File: config.mk
export PLATFORM = asap7
export DESIGN_NAME = bomb_ctrl
export DESIGN_NICKNAME = d
export VERILOG_FILES = /design/src/rtl/bomb_ctrl.sv
export SDC_FILE = /design/constraint.sdc
export NUM_CORES = 1
export LEC_CHECK = 0
export BUFFER_PORTS_ARGS = -buffer_cell BUFx3_ASAP7_75t_R
export CAP_MARGIN = 20
export CORE_MARGIN = 1
export CORE_UTILIZATION = 45
export CORNER = TC
export CTS_CLUSTER_DIAMETER = 8
export DETAILED_ROUTE_END_ITERATION = 12
export PLACE_DENSITY = 0.68
export SYNTH_ARGS = -nofsm -noshare
export SYNTH_HDL_FRONTEND = slang
export SYNTH_SLANG_ARGS = --single-unit
File: constraint.sdc
# times in ps, capacitances in fF
create_clock -name clk -period 431 [get_ports clk]
set_input_delay 43.1 -clock clk [delete_from_list [all_inputs] [get_ports clk]]
set_output_delay 43.1 -clock clk [all_outputs]
set_load 2 [all_outputs]
File: src/rtl/bomb_ctrl.sv
// Bomb fuse/blast controller: arms on a key edge, burns a three-step fuse, then flags wall breaks and blast deaths.
// Optional feature macro: BOMB_CTRL_DEATH_EN (enables the blast-radius death flag; otherwise death is tied to 0).
module bomb_ctrl #(
  parameter int unsigned TICK_DIV   = 25000000,
  parameter int unsigned BOMB_SIZE  = 10,
  parameter int unsigned BREAK_DIST = 20,
  parameter int unsigned WALL_L     = 215,
  parameter int unsigned WALL_R     = 250,
  parameter int unsigned WALL_U     = 125,
  parameter int unsigned WALL_D     = 250,
  parameter int unsigned BLAST_R    = 30
) (
  input  logic       clk,
  input  logic       reset,
  input  logic       active,
  input  logic       level_load,
  input  logic       f_key,
  input  logic [9:0] char_pos_x,
  input  logic [9:0] char_pos_y,
  output logic [9:0] bomb_pos_x,
  output logic [9:0] bomb_pos_y,
  output logic [3:0] b_cnt,
  output logic       busy,
  output logic       explode,
  output logic       b_wall_1_f,
  output logic       death
);

  localparam int unsigned PW = 10;
  localparam int unsigned SW = 11;
  localparam int unsigned TW = (TICK_DIV > 1) ? $clog2(TICK_DIV) : 1;
  localparam logic [TW-1:0] TICK_LAST = TW'(TICK_DIV - 1);

  localparam logic signed [SW-1:0] S_SIZE  = SW'(BOMB_SIZE);
  localparam logic signed [SW-1:0] S_BREAK = SW'(BREAK_DIST);
  localparam logic signed [SW-1:0] S_WL    = SW'(WALL_L);
  localparam logic signed [SW-1:0] S_WR    = SW'(WALL_R);
  localparam logic signed [SW-1:0] S_WU    = SW'(WALL_U);
  localparam logic signed [SW-1:0] S_WD    = SW'(WALL_D);

  localparam logic [1:0] IDLE  = 2'd0;
  localparam logic [1:0] FUSE  = 2'd1;
  localparam logic [1:0] BLAST = 2'd2;

  // Geometry parameters must fit the signed 11-bit gap arithmetic.
  if (BLAST_R > 1023 || BOMB_SIZE > 1023 || BREAK_DIST > 1023) begin : g_param_range
    $error("bomb_ctrl: geometry parameter out of range");
  end

  logic [1:0]    state, state_nx;
  logic [TW-1:0] tick, tick_nx;
  logic          f_prev;
  logic [3:0]    cnt_nx;
  logic [PW-1:0] pos_x_nx, pos_y_nx;
  logic          explode_nx;
  logic          wall_nx;
  logic          key_rise, tick_term;

  logic signed [SW-1:0] bx, by, box_l, box_r, gap;
  logic                 wall_hit;

  assign key_rise  = f_key & ~f_prev;
  assign tick_term = (tick == TICK_LAST);

  // Horizontal gap between the bomb box and the wall box, zero when overlapping.
  always_comb begin
    bx    = signed'(SW'(bomb_pos_x));
    by    = signed'(SW'(bomb_pos_y));
    box_l = bx - S_SIZE;
    box_r = bx + S_SIZE;
    gap   = '0;
    if (box_r < S_WL) begin
      gap = S_WL - box_r;
    end else if (box_l > S_WR) begin
      gap = box_l - S_WR;
    end
    wall_hit = (by >= S_WU) && (by <= S_WD) && (gap < S_BREAK);
  end

  always_comb begin
    state_nx   = state;
    cnt_nx     = b_cnt;
    tick_nx    = tick;
    pos_x_nx   = bomb_pos_x;
    pos_y_nx   = bomb_pos_y;
    explode_nx = 1'b0;
    if (!active) begin
      state_nx = IDLE;
      cnt_nx   = 4'd0;
      tick_nx  = '0;
    end else begin
      case (state)
        IDLE: begin
          if (key_rise) begin
            state_nx = FUSE;
            cnt_nx   = 4'd1;
            tick_nx  = '0;
            pos_x_nx = char_pos_x;
            pos_y_nx = char_pos_y;
          end
        end
        FUSE: begin
          if (tick_term) begin
            tick_nx = '0;
            if (b_cnt >= 4'd2) begin
              state_nx   = BLAST;
              cnt_nx     = 4'd3;
              explode_nx = 1'b1;
            end else begin
              cnt_nx = b_cnt + 4'd1;
            end
          end else begin
            tick_nx = tick + TW'(1);
          end
        end
        BLAST: begin
          if (tick_term) begin
            state_nx = IDLE;
            cnt_nx   = 4'd0;
            tick_nx  = '0;
          end else begin
            tick_nx = tick + TW'(1);
          end
        end
        default: begin
          state_nx = IDLE;
          cnt_nx   = 4'd0;
          tick_nx  = '0;
        end
      endcase
    end
    // A set in the explode cycle wins over a coincident level_load clear.
    wall_nx = b_wall_1_f;
    if (explode_nx && wall_hit) begin
      wall_nx = 1'b1;
    end else if (level_load) begin
      wall_nx = 1'b0;
    end
  end

  always_ff @(posedge clk) begin
    if (reset) begin
      state      <= IDLE;
      tick       <= '0;
      f_prev     <= 1'b0;
      b_cnt      <= 4'd0;
      busy       <= 1'b0;
      explode    <= 1'b0;
      bomb_pos_x <= '0;
      bomb_pos_y <= '0;
      b_wall_1_f <= 1'b0;
    end else begin
      state      <= state_nx;
      tick       <= tick_nx;
      f_prev     <= f_key;
      b_cnt      <= cnt_nx;
      busy       <= (cnt_nx != 4'd0);
      explode    <= explode_nx;
      bomb_pos_x <= pos_x_nx;
      bomb_pos_y <= pos_y_nx;
      b_wall_1_f <= wall_nx;
    end
  end

`ifdef BOMB_CTRL_DEATH_EN
  localparam logic signed [SW-1:0] S_BLAST = SW'(BLAST_R);

  logic signed [SW-1:0] dx, dy, adx, ady;
  logic                 death_hit;
  logic                 death_nx;

  // Character is caught when inside the blast square around the bomb.
  always_comb begin
    dx        = signed'(SW'(char_pos_x)) - bx;
    dy        = signed'(SW'(char_pos_y)) - by;
    adx       = (dx < 0) ? -dx : dx;
    ady       = (dy < 0) ? -dy : dy;
    death_hit = (adx < S_BLAST) && (ady < S_BLAST);
    death_nx  = death;
    if (explode_nx && death_hit) begin
      death_nx = 1'b1;
    end else if (level_load) begin
      death_nx = 1'b0;
    end
  end

  always_ff @(posedge clk) begin
    if (reset) begin
      death <= 1'b0;
    end else begin
      death <= death_nx;
    end
  end
`else
  assign death = 1'b0;
`endif

endmodule

==> impl_metrics.yaml, run 1 <==
grt:
  grt.total_usage: 0.06917
  grt_max_degree: 24
  grt_pass1_vias: 2618
  overflow: 0
  grt_pass1_wl_mm: 1.150
route:
  drtPass1Iterations: 3
  drt-m2-wl_um: 285
  route.m4.wl_um: 63
  wirelength_um: 718
  m3_length_um: 347
  wire_per_inst_um: 1.670
  drc: 0
  ant_nets: 0
  vias_per_cell: 6.444
  vias: 2771
  detail_route.iter0.violations: 69
floorplan:
  die-area_um2: 124.2
  die_w_um: 11.14
  fp.dieH_um: 11.14
  initial_core_util: 0.4655
  pin_count: 53
  core_area_um2: 80.83
  std_cell_rows: 33
cts:
  insertion_delay_ps: 62
  clock-sinks: 55
  cts_tree: "done"
  clockRootBuffer: "BUFx2"
  postCtsSetupBuffers: 0
  clockBufferDepth: 2
  cts_made_buffers: 5
  htreeDepth: 2
  cts.reportedPaths.clkPinSlew_ps: 55
  cts_resized: 0
power:
  p_leak_nw: 42.35
  p_per_area_mw_per_mm2: 5887
  clkPwrFrac: 0.258
  p_total_w: 0.0002676
  p_int_w: 0.0001937
  p_sw_frac: 0.2759
  power_switching_w: 0.00007382
  power_frac_comb: 0.152
  p_seq_frac: 0.590
  peakVddDrop_v: 0.001924
setup_path:
  criticalPathCategory: "flop to flop"
  reg2reg_from: "tick[3]$_SDFFE_PP0P_"
  r2r_setup_slack_ps: 94
  end_kind: "flop"
  r2r_cells: 6
  path_cells: "OR4x1, OR5x1, OR4x1, OR3x1, NAND2x1, AND3x2"
  worstPathMaxFanout: 7
  cpMostUsedCell: "OR4x1"
  critPathSlowestCell: "DFFHQNx1"
  required_ps: 481
  timing.rr.end: "tick[15]$_SDFFE_PP0P_"
  critical_path_arrival_ps: 387
  start_kind: "flop"
  slowest_delay_ps: 72
timing:
  finalSetupViolCount: 0
  rsz0062_at_grt: "false"
  finalHoldViolCount: 0
  relSlewSlack: 0.5764
  layout_min_cycle_time_ps: 336.9
  finalSetupTns_ps: 0
  worst_pin_slew_ps: 135.6
  max_freq_mhz: 2968
  final.setup_skew_ps: 7.986
  finalCritPeriodShare: 0.7817
  finalMaxSlewViolations: 0
hold_path:
  hold_class: "primary input to flop"
  whs_endpoint: "b_wall_1_f$_SDFFE_PP0P_"
  holdPathStages: 4
  min_from: "level_load"
flow_run:
  cap_violations: 0
final_layout:
  final_core_util: 0.5622
  syn_to_final_growth_pct: 20.77
  fill_cells: 436
  drive_gt1_frac: 0.4038
  fin_area_um2: 45.45
  layout_common_cells: "DFFHQNx1, BUFx3, INVx1"
  finalNonFillerCells: 430
  layout_commonest_cell: "DFFHQNx1"
  seq_area_um2: 16.04
  diodes: 0
  multi_input_area_um2: 18.69
  final_nets: 388
synth:
  synth_flop_cell: "DFFHQNx1"
  ys_async_sr_fraction: 0
  synth_cell_types: 28
  synth_fp_nets: 320
  synth_cells: 295
  avgSynthCellArea_um2: 0.1276
  ys.warnings.count: 1
  syn_area_um2: 37.63
  synth_seq_cells: 55
  synth_seq_area_share: 0.4262
status:
  outcome: "completed"
placed_design:
  io_buffer_count: 51
  gp_congestion: 0.5042
  placed_area_um2: 43.26
  placed_cells: 401
  hpwlAfterDp_um: 511.7
## flip-flops by register name, indices dropped and copies added (netlist names)
name        count
state           2
busy            1
tick           25
explode         1
b_wall_1_f      1
bomb_pos_y     10
b_cnt           4
f_prev          1
bomb_pos_x     10
## cells in the mapped netlist, drive strengths merged (2+ instances only)
cell type  instances  area (µm²)
AOI21              2      0.2333
NOR2               4      0.3499
INV               42       1.837
DFFHQN            55       16.04
XNOR2              3      0.4811
AO21              24       2.100
BUF               14       1.021
NOR3               2      0.3208
OR3               14       1.225
OR2               11      0.9623
OAI21              9       1.050
AO221              2      0.2916
AND4               8      0.8165
OA21               6      0.6124
NAND2             13       1.137
AND2              12       1.050
OR4               10       1.021
OA211             25       2.916
AND5               2      0.2333
OR5                2      0.2333
XOR2               6      0.9623
AND3              24       2.114
## per-layer routing
layer,part of all wire,up-vias,GRT usage
M1,-,1155,-
M2,0.40,1455,0.1516
M3,0.48,136,0.1403
M4,0.088,25,0.02253
M5,0.031,0,0.02137
M6,0,0,0
M7,0,-,0
## area by class of cell
class	instances	area share
Clock inverter	3	0.006416
Clock buffer	5	0.008021
Multi-Input combinational cell	183	0.4113
Tap cell	66	0.04235
Sequential cell	55	0.3529
Timing Repair Buffer	75	0.1376
Inverter	42	0.04042
Tie cell	1	0.0009625
## how the worst max path moves through the flow
stage	from	end	slack, ps	cells past startpoint
final	tick[3]$_SDFFE_PP0P_	tick[15]$_SDFFE_PP0P_	94	6
after global routing	tick[3]$_SDFFE_PP0P_	tick[15]$_SDFFE_PP0P_	83	6
after detailed placement	tick[3]$_SDFFE_PP0P_	tick[20]$_SDFFE_PP0P_	98	6
after global placement	tick[3]$_SDFFE_PP0P_	tick[20]$_SDFFE_PP0P_	102	6
after floorplan	tick[3]$_SDFFE_PP0P_	tick[15]$_SDFFE_PP0P_	113	6
after CTS	tick[3]$_SDFFE_PP0P_	tick[15]$_SDFFE_PP0P_	94	6
## stage by stage
step / setup slack, ps / hold WS, ps
floorplan: 112.9 / 50.13
global placement: 102.0 / 64.71
detailed placement: 98.25 / 65.64
CTS: 93.96 / 0.6861
global route: 83.20 / 7.040
finish: 94.07 / 7.077
## kinds of logic after synthesis
group	Yosys count	synth area share
AO/OA/AOI/OAI	71	0.2026
XOR/XNOR	9	0.03836
AND/OR/NAND/NOR	103	0.2557
flip-flops	55	0.4262
other	1	0.001162
buffers and inverters	56	0.07594
## power groups by stage
stage / clock network (W) / registers [W] / logic (W)
after CTS: 0.0000700 / 0.000158 / 0.0000378
after detailed placement: 0 / 0.000165 / 0.0000374
after global routing: 0.0000743 / 0.000158 / 0.0000428
after floorplan: 0 / 0.000164 / 0.0000253
after global placement: 0 / 0.000165 / 0.0000374
final: 0.0000690 / 0.000158 / 0.0000408
## worst max-delay path: cells and delay by family, from the launching register on
| kind | cells | cell delay, ps |
|---|---|---|
| and+or+nand+nor | 6 | 253 |
| DFF | 1 | 72 |
## what timing repair did
action                                  CTS  global route
endpoints found under the setup margin    0             0
hold endpoints to repair                  1            20
hold buffers                              1            20
Power figures use the tool's default switching activity.
==> run 2, diff against run 1 <==
==> constraint.sdc (replaced) <==
# times in ps, capacitances in fF
create_clock -name clk -period 330 [get_ports clk]
set_input_delay 33 -clock clk [delete_from_list [all_inputs] [get_ports clk]]
set_output_delay 33 -clock clk [all_outputs]
set_load 2 [all_outputs]
==> impl_metrics.yaml, run 2 (synthesis results as in run 1) <==
cts:
  insertion_delay_ps: 59
  clockRootBuffer: "BUFx2"
  clock-sinks: 55
  cts_tree: "done"
  postCtsSetupBuffers: 0
  cts.reportedPaths.clkPinSlew_ps: 48
  htreeDepth: 2
  hold_buffers: 21
  cts_made_buffers: 5
  clockBufferDepth: 2
  cts_resized: 0
route:
  ant_nets: 0
  drt-m2-wl_um: 293
  drc: 0
  wire_per_inst_um: 1.639
  vias_per_cell: 6.526
  detail_route.iter0.violations: 48
  m3_length_um: 349
  vias: 2891
  drtPass1Iterations: 4
  route.m4.wl_um: 63
  wirelength_um: 726
setup_path:
  critical_path_arrival_ps: 371
  end_kind: "flop"
  start_kind: "flop"
  slowest_delay_ps: 67
  critPathTopFamily: "simple AND/OR/NAND/NOR gates"
  criticalPathCategory: "flop to flop"
  cpMostUsedCell: "OR3x1"
  critPathSlowestCell: "DFFHQNx1"
  worstPathMaxFanout: 5
  r2r_setup_slack_ps: 9
  required_ps: 379
  path_buf_inv: 0
  path_cells: "OR4x1, OR5x1, OR3x1, OR3x1, XOR2x2, AND2x2"
timing:
  max_freq_mhz: 3111
  hold_slack_ps: 3.030
  finalHoldViolCount: 0
  final.setup_skew_ps: 6.543
  finalCritPeriodShare: 0.9740
  worst_pin_slew_ps: 138.8
  finalSetupTns_ps: 0
  finalSetupViolCount: 0
  rsz0062_at_grt: "false"
  layout_min_cycle_time_ps: 321.4
  finalMaxSlewViolations: 0
  relSlewSlack: 0.5661
power:
  clkPwrFrac: 0.259
  power_frac_comb: 0.152
  p_int_w: 0.0002609
  power_switching_w: 0.00008870
  p_seq_frac: 0.589
  peakVddDrop_v: 0.002120
  p_leak_nw: 45.05
  p_sw_frac: 0.2537
  p_per_area_mw_per_mm2: 7504
placed_design:
  hpwlAfterDp_um: 525.7
  placed_cells: 414
  io_buffer_count: 51
  placed_area_um2: 44.40
  gp_congestion: 0.5150
floorplan:
  die-area_um2: 124.2
  pin_count: 53
  die_w_um: 11.14
  fp.dieH_um: 11.14
  std_cell_rows: 33
  core_area_um2: 80.83
  initial_core_util: 0.4655
final_layout:
  fill_cells: 447
  diodes: 0
  syn_to_final_growth_pct: 23.83
  fin_area_um2: 46.60
  drive_gt1_frac: 0.4244
  layout_commonest_cell: "BUFx3"
  finalNonFillerCells: 443
  largest_register_ffs: 25
  top_register: "tick"
  reg.largest.list: "tick: 25 flops, bomb_pos_x: 10 flops, bomb_pos_y: 10 flops"
  layout_common_cells: "BUFx3, DFFHQNx1, INVx1"
  final_nets: 401
flow_run:
  cap_violations: 0
grt:
  grt_max_degree: 24
  overflow: 0
  grt_pass1_wl_mm: 1.208
  grt.total_usage: 0.07306
  grt_pass1_vias: 2772
status:
  outcome: "completed"
hold_path:
  hold_class: "primary input to flop"
run 2: cell types whose count changed in the layout (fill, tap and decap cells not counted), sizes merged:
cell,change
INV,-3
BUF,+16
run 2: layout make-up:
| cell class | instances | area (µm²) | area share |
|---|---|---|---|
| sequential | 55 | 16.04 | 0.3442 |
| tap | 66 | 1.925 | 0.04130 |
| multi-input combinational | 183 | 18.69 | 0.4011 |
| inverter | 42 | 1.837 | 0.03942 |
| timing repair buffer | 88 | 7.392 | 0.1586 |
| clock buffer | 8 | 0.6707 | 0.01439 |
| tie | 1 | 0.04374 | 0.0009387 |
run 2: power groups by stage:
stage | logic [W] | clock network (W) | registers (W)
after global routing | 0.0000560 | 0.0000960 | 0.000206
after floorplan | 0.0000330 | 0 | 0.000215
after global placement | 0.0000489 | 0 | 0.000215
after CTS | 0.0000536 | 0.0000910 | 0.000206
after detailed placement | 0.0000490 | 0 | 0.000215
final | 0.0000532 | 0.0000905 | 0.000206
run 2: per-layer routing:
metal	GRT usage	vias to the layer above	share of wire
M2	0.1589	1553	0.40
M6	0	0	0
M7	0	-	0
M1	-	1181	-
M4	0.02221	25	0.087
M5	0.02103	0	0.026
M3	0.1516	132	0.48
run 2: worst paths after layout:
kind	from	end	cells after the start
hold reg to reg	tick[1]$_SDFFE_PP0P_	tick[1]$_SDFFE_PP0P_	2
hold / removal	level_load	b_wall_1_f$_SDFFE_PP0P_	4
setup / recovery	tick[2]$_SDFFE_PP0P_	tick[20]$_SDFFE_PP0P_	6
setup reg to reg	tick[2]$_SDFFE_PP0P_	tick[20]$_SDFFE_PP0P_	6
run 2: worst reg2reg max path, stage by stage (launching register included):
cell and delay (ps):
DFFHQNx1 67, OR4x1 45, OR5x1 63, OR3x1 45, OR3x1 38, XOR2x2 35
AND2x2 19
run 2: per-stage QoR:
stage | worst slack [ps] | total power [W] | utilization
2_1_floorplan | 11.91 | 0.0002476 | -
3_3_place_gp | 17.21 | 0.0002639 | 0.5492
3_5_place_dp | 12.48 | 0.0002641 | 0.5492
4_1_cts | 8.351 | 0.0003505 | 0.5765
5_1_grt | 0.1034 | 0.0003584 | 0.5765
6_report | 8.593 | 0.0003496 | 0.5765
==> run 3, diff against run 2 <==
--- a/config.mk
+++ b/config.mk
@@ -10,6 +10,7 @@
 export CORE_MARGIN = 1
 export CORE_UTILIZATION = 45
 export CORNER = TC
+export CTS_BUF_LIST = BUFx8_ASAP7_75t_R
 export CTS_CLUSTER_DIAMETER = 8
 export DETAILED_ROUTE_END_ITERATION = 12
 export PLACE_DENSITY = 0.68
==> impl_metrics.yaml, run 3 (synthesis results as in run 1) <==
route:
  drc: 0
  vias_per_cell: 6.649
  detail_route.iter0.violations: 49
  wirelength_um: 711
  route.m4.wl_um: 62
  ant_nets: 0
  vias: 2806
  drt-m2-wl_um: 292
  wire_per_inst_um: 1.685
  drtPass1Iterations: 3
  m3_length_um: 337
timing:
  finalSetupViolCount: 0
  relSlewSlack: 0.5692
  finalMaxSlewViolations: 0
  rsz0062_at_grt: "false"
  finalHoldViolCount: 0
  finalSetupTns_ps: 0
  finalCritPeriodShare: 0.9517
  layout_min_cycle_time_ps: 314.1
  final.setup_skew_ps: 3.701
  worst_pin_slew_ps: 137.9
  max_freq_mhz: 3184
hold_path:
  hold_class: "primary input to flop"
final_layout:
  final_nets: 380
  top_register: "tick"
  reg.largest.list: "tick: 25 flops, bomb_pos_x: 10 flops, bomb_pos_y: 10 flops"
  syn_to_final_growth_pct: 21.35
  drive_gt1_frac: 0.3876
  layout_common_cells: "BUFx3, DFFHQNx1, INVx1"
  final_core_util: 0.5649
  layout_commonest_cell: "BUFx3"
  fill_cells: 444
  largest_register_ffs: 25
  diodes: 0
placed_design:
  hpwlAfterDp_um: 525.7
  io_buffer_count: 51
  gp_congestion: 0.5150
floorplan:
  fp.dieH_um: 11.14
  std_cell_rows: 33
  pin_count: 53
  initial_core_util: 0.4655
  die-area_um2: 124.2
  core_area_um2: 80.83
  die_w_um: 11.14
setup_path:
  setup.worst_path.end: "tick[20]$_SDFFE_PP0P_"
  required_ps: 369
  criticalPathCategory: "flop to flop"
  critical_path_arrival_ps: 353
  r2r_setup_slack_ps: 16
  r2r_cells: 6
  start_kind: "flop"
  critPathLaunch: "tick[2]$_SDFFE_PP0P_"
  timing.rr.end: "tick[20]$_SDFFE_PP0P_"
  reg2reg_from: "tick[2]$_SDFFE_PP0P_"
  end_kind: "flop"
  worstPathMaxFanout: 5
grt:
  grt.total_usage: 0.07094
  overflow: 0
  grt_pass1_vias: 2689
  grt_max_degree: 24
  grt_pass1_wl_mm: 1.169
cts:
  cts.reportedPaths.clkPinSlew_ps: 19
  htreeDepth: 2
  insertion_delay_ps: 50
  clock-sinks: 55
  clockBufferDepth: 2
  cts_resized: 0
  cts_tree: "done"
  postCtsSetupBuffers: 0
  hold_buffers: 0
  clockRootBuffer: "BUFx8"
  cts_made_buffers: 5
power:
  peakVddDrop_v: 0.002997
  p_leak_nw: 44.63
  p_per_area_mw_per_mm2: 8576
status:
  outcome: "completed"
flow_run:
  cap_violations: 0
[run 3: cell types whose count changed in the layout (fill, tap and decap cells not counted), sizes merged]
cell and change:
INV +1, BUF -22
[run 3: where the power goes]
| part | internal, W | total (W) | switching [W] |
|---|---|---|---|
| clock network | 0.0000727 | 0.000135 | 0.0000626 |
| logic | 0.0000260 | 0.0000489 | 0.0000229 |
| registers | 0.000204 | 0.000207 | 0.00000360 |
| total | 0.000303 | 0.000392 | 0.0000891 |
[run 3: metal layers]
| layer | global-route usage | vias up | part of all wire |
|---|---|---|---|
| M1 | - | 1139 | - |
| M2 | 0.1568 | 1515 | 0.41 |
| M3 | 0.1453 | 129 | 0.47 |
| M4 | 0.02221 | 23 | 0.087 |
| M5 | 0.01934 | 0 | 0.025 |
| M6 | 0 | 0 | 0 |
| M7 | 0 | - | 0 |
[run 3: worst min path at each step]
stage	startpoint	end	slack, ps	cells past startpoint
after floorplan	f_key	f_prev$_SDFF_PP0_	40	1
after global placement	f_key	f_prev$_SDFF_PP0_	58	2
after detailed placement	f_key	f_prev$_SDFF_PP0_	58	2
after CTS	f_key	f_prev$_SDFF_PP0_	4	2
after global routing	f_key	f_prev$_SDFF_PP0_	2	2
final	f_key	f_prev$_SDFF_PP0_	3	2
[run 3: stage by stage]
stage	hold WS [ps]	power (W)	instance area, µm²	setup slack, ps	std cells
after floorplan	40.03	0.0002476	37.63	11.91	295
after global placement	58.42	0.0002639	44.40	17.21	414
after detailed placement	58.47	0.0002641	44.40	12.48	414
after CTS	3.813	0.0003930	45.66	15.14	422
after global routing	2.272	0.0003996	45.66	7.320	422
final	3.454	0.0003916	45.66	15.93	422
[run 3: final cells by class]
type | count | area [µm²] | share of cell area
tie | 1 | 0.04374 | 0.0009579
sequential | 55 | 16.04 | 0.3512
inverter | 42 | 1.837 | 0.04023
tap | 66 | 1.925 | 0.04215
timing repair buffer | 67 | 5.861 | 0.1284
clock inverter | 1 | 0.04374 | 0.0009579
multi-input combinational | 183 | 18.69 | 0.4093
clock buffer | 7 | 1.225 | 0.02682
[run 3: critical path, cell delays in order, from the launching register on]
cell and delay [ps]:
DFFHQNx1 60, OR4x1 45, OR5x1 62, OR3x1 45, OR3x1 38, XOR2x2 35, AND2x2 19
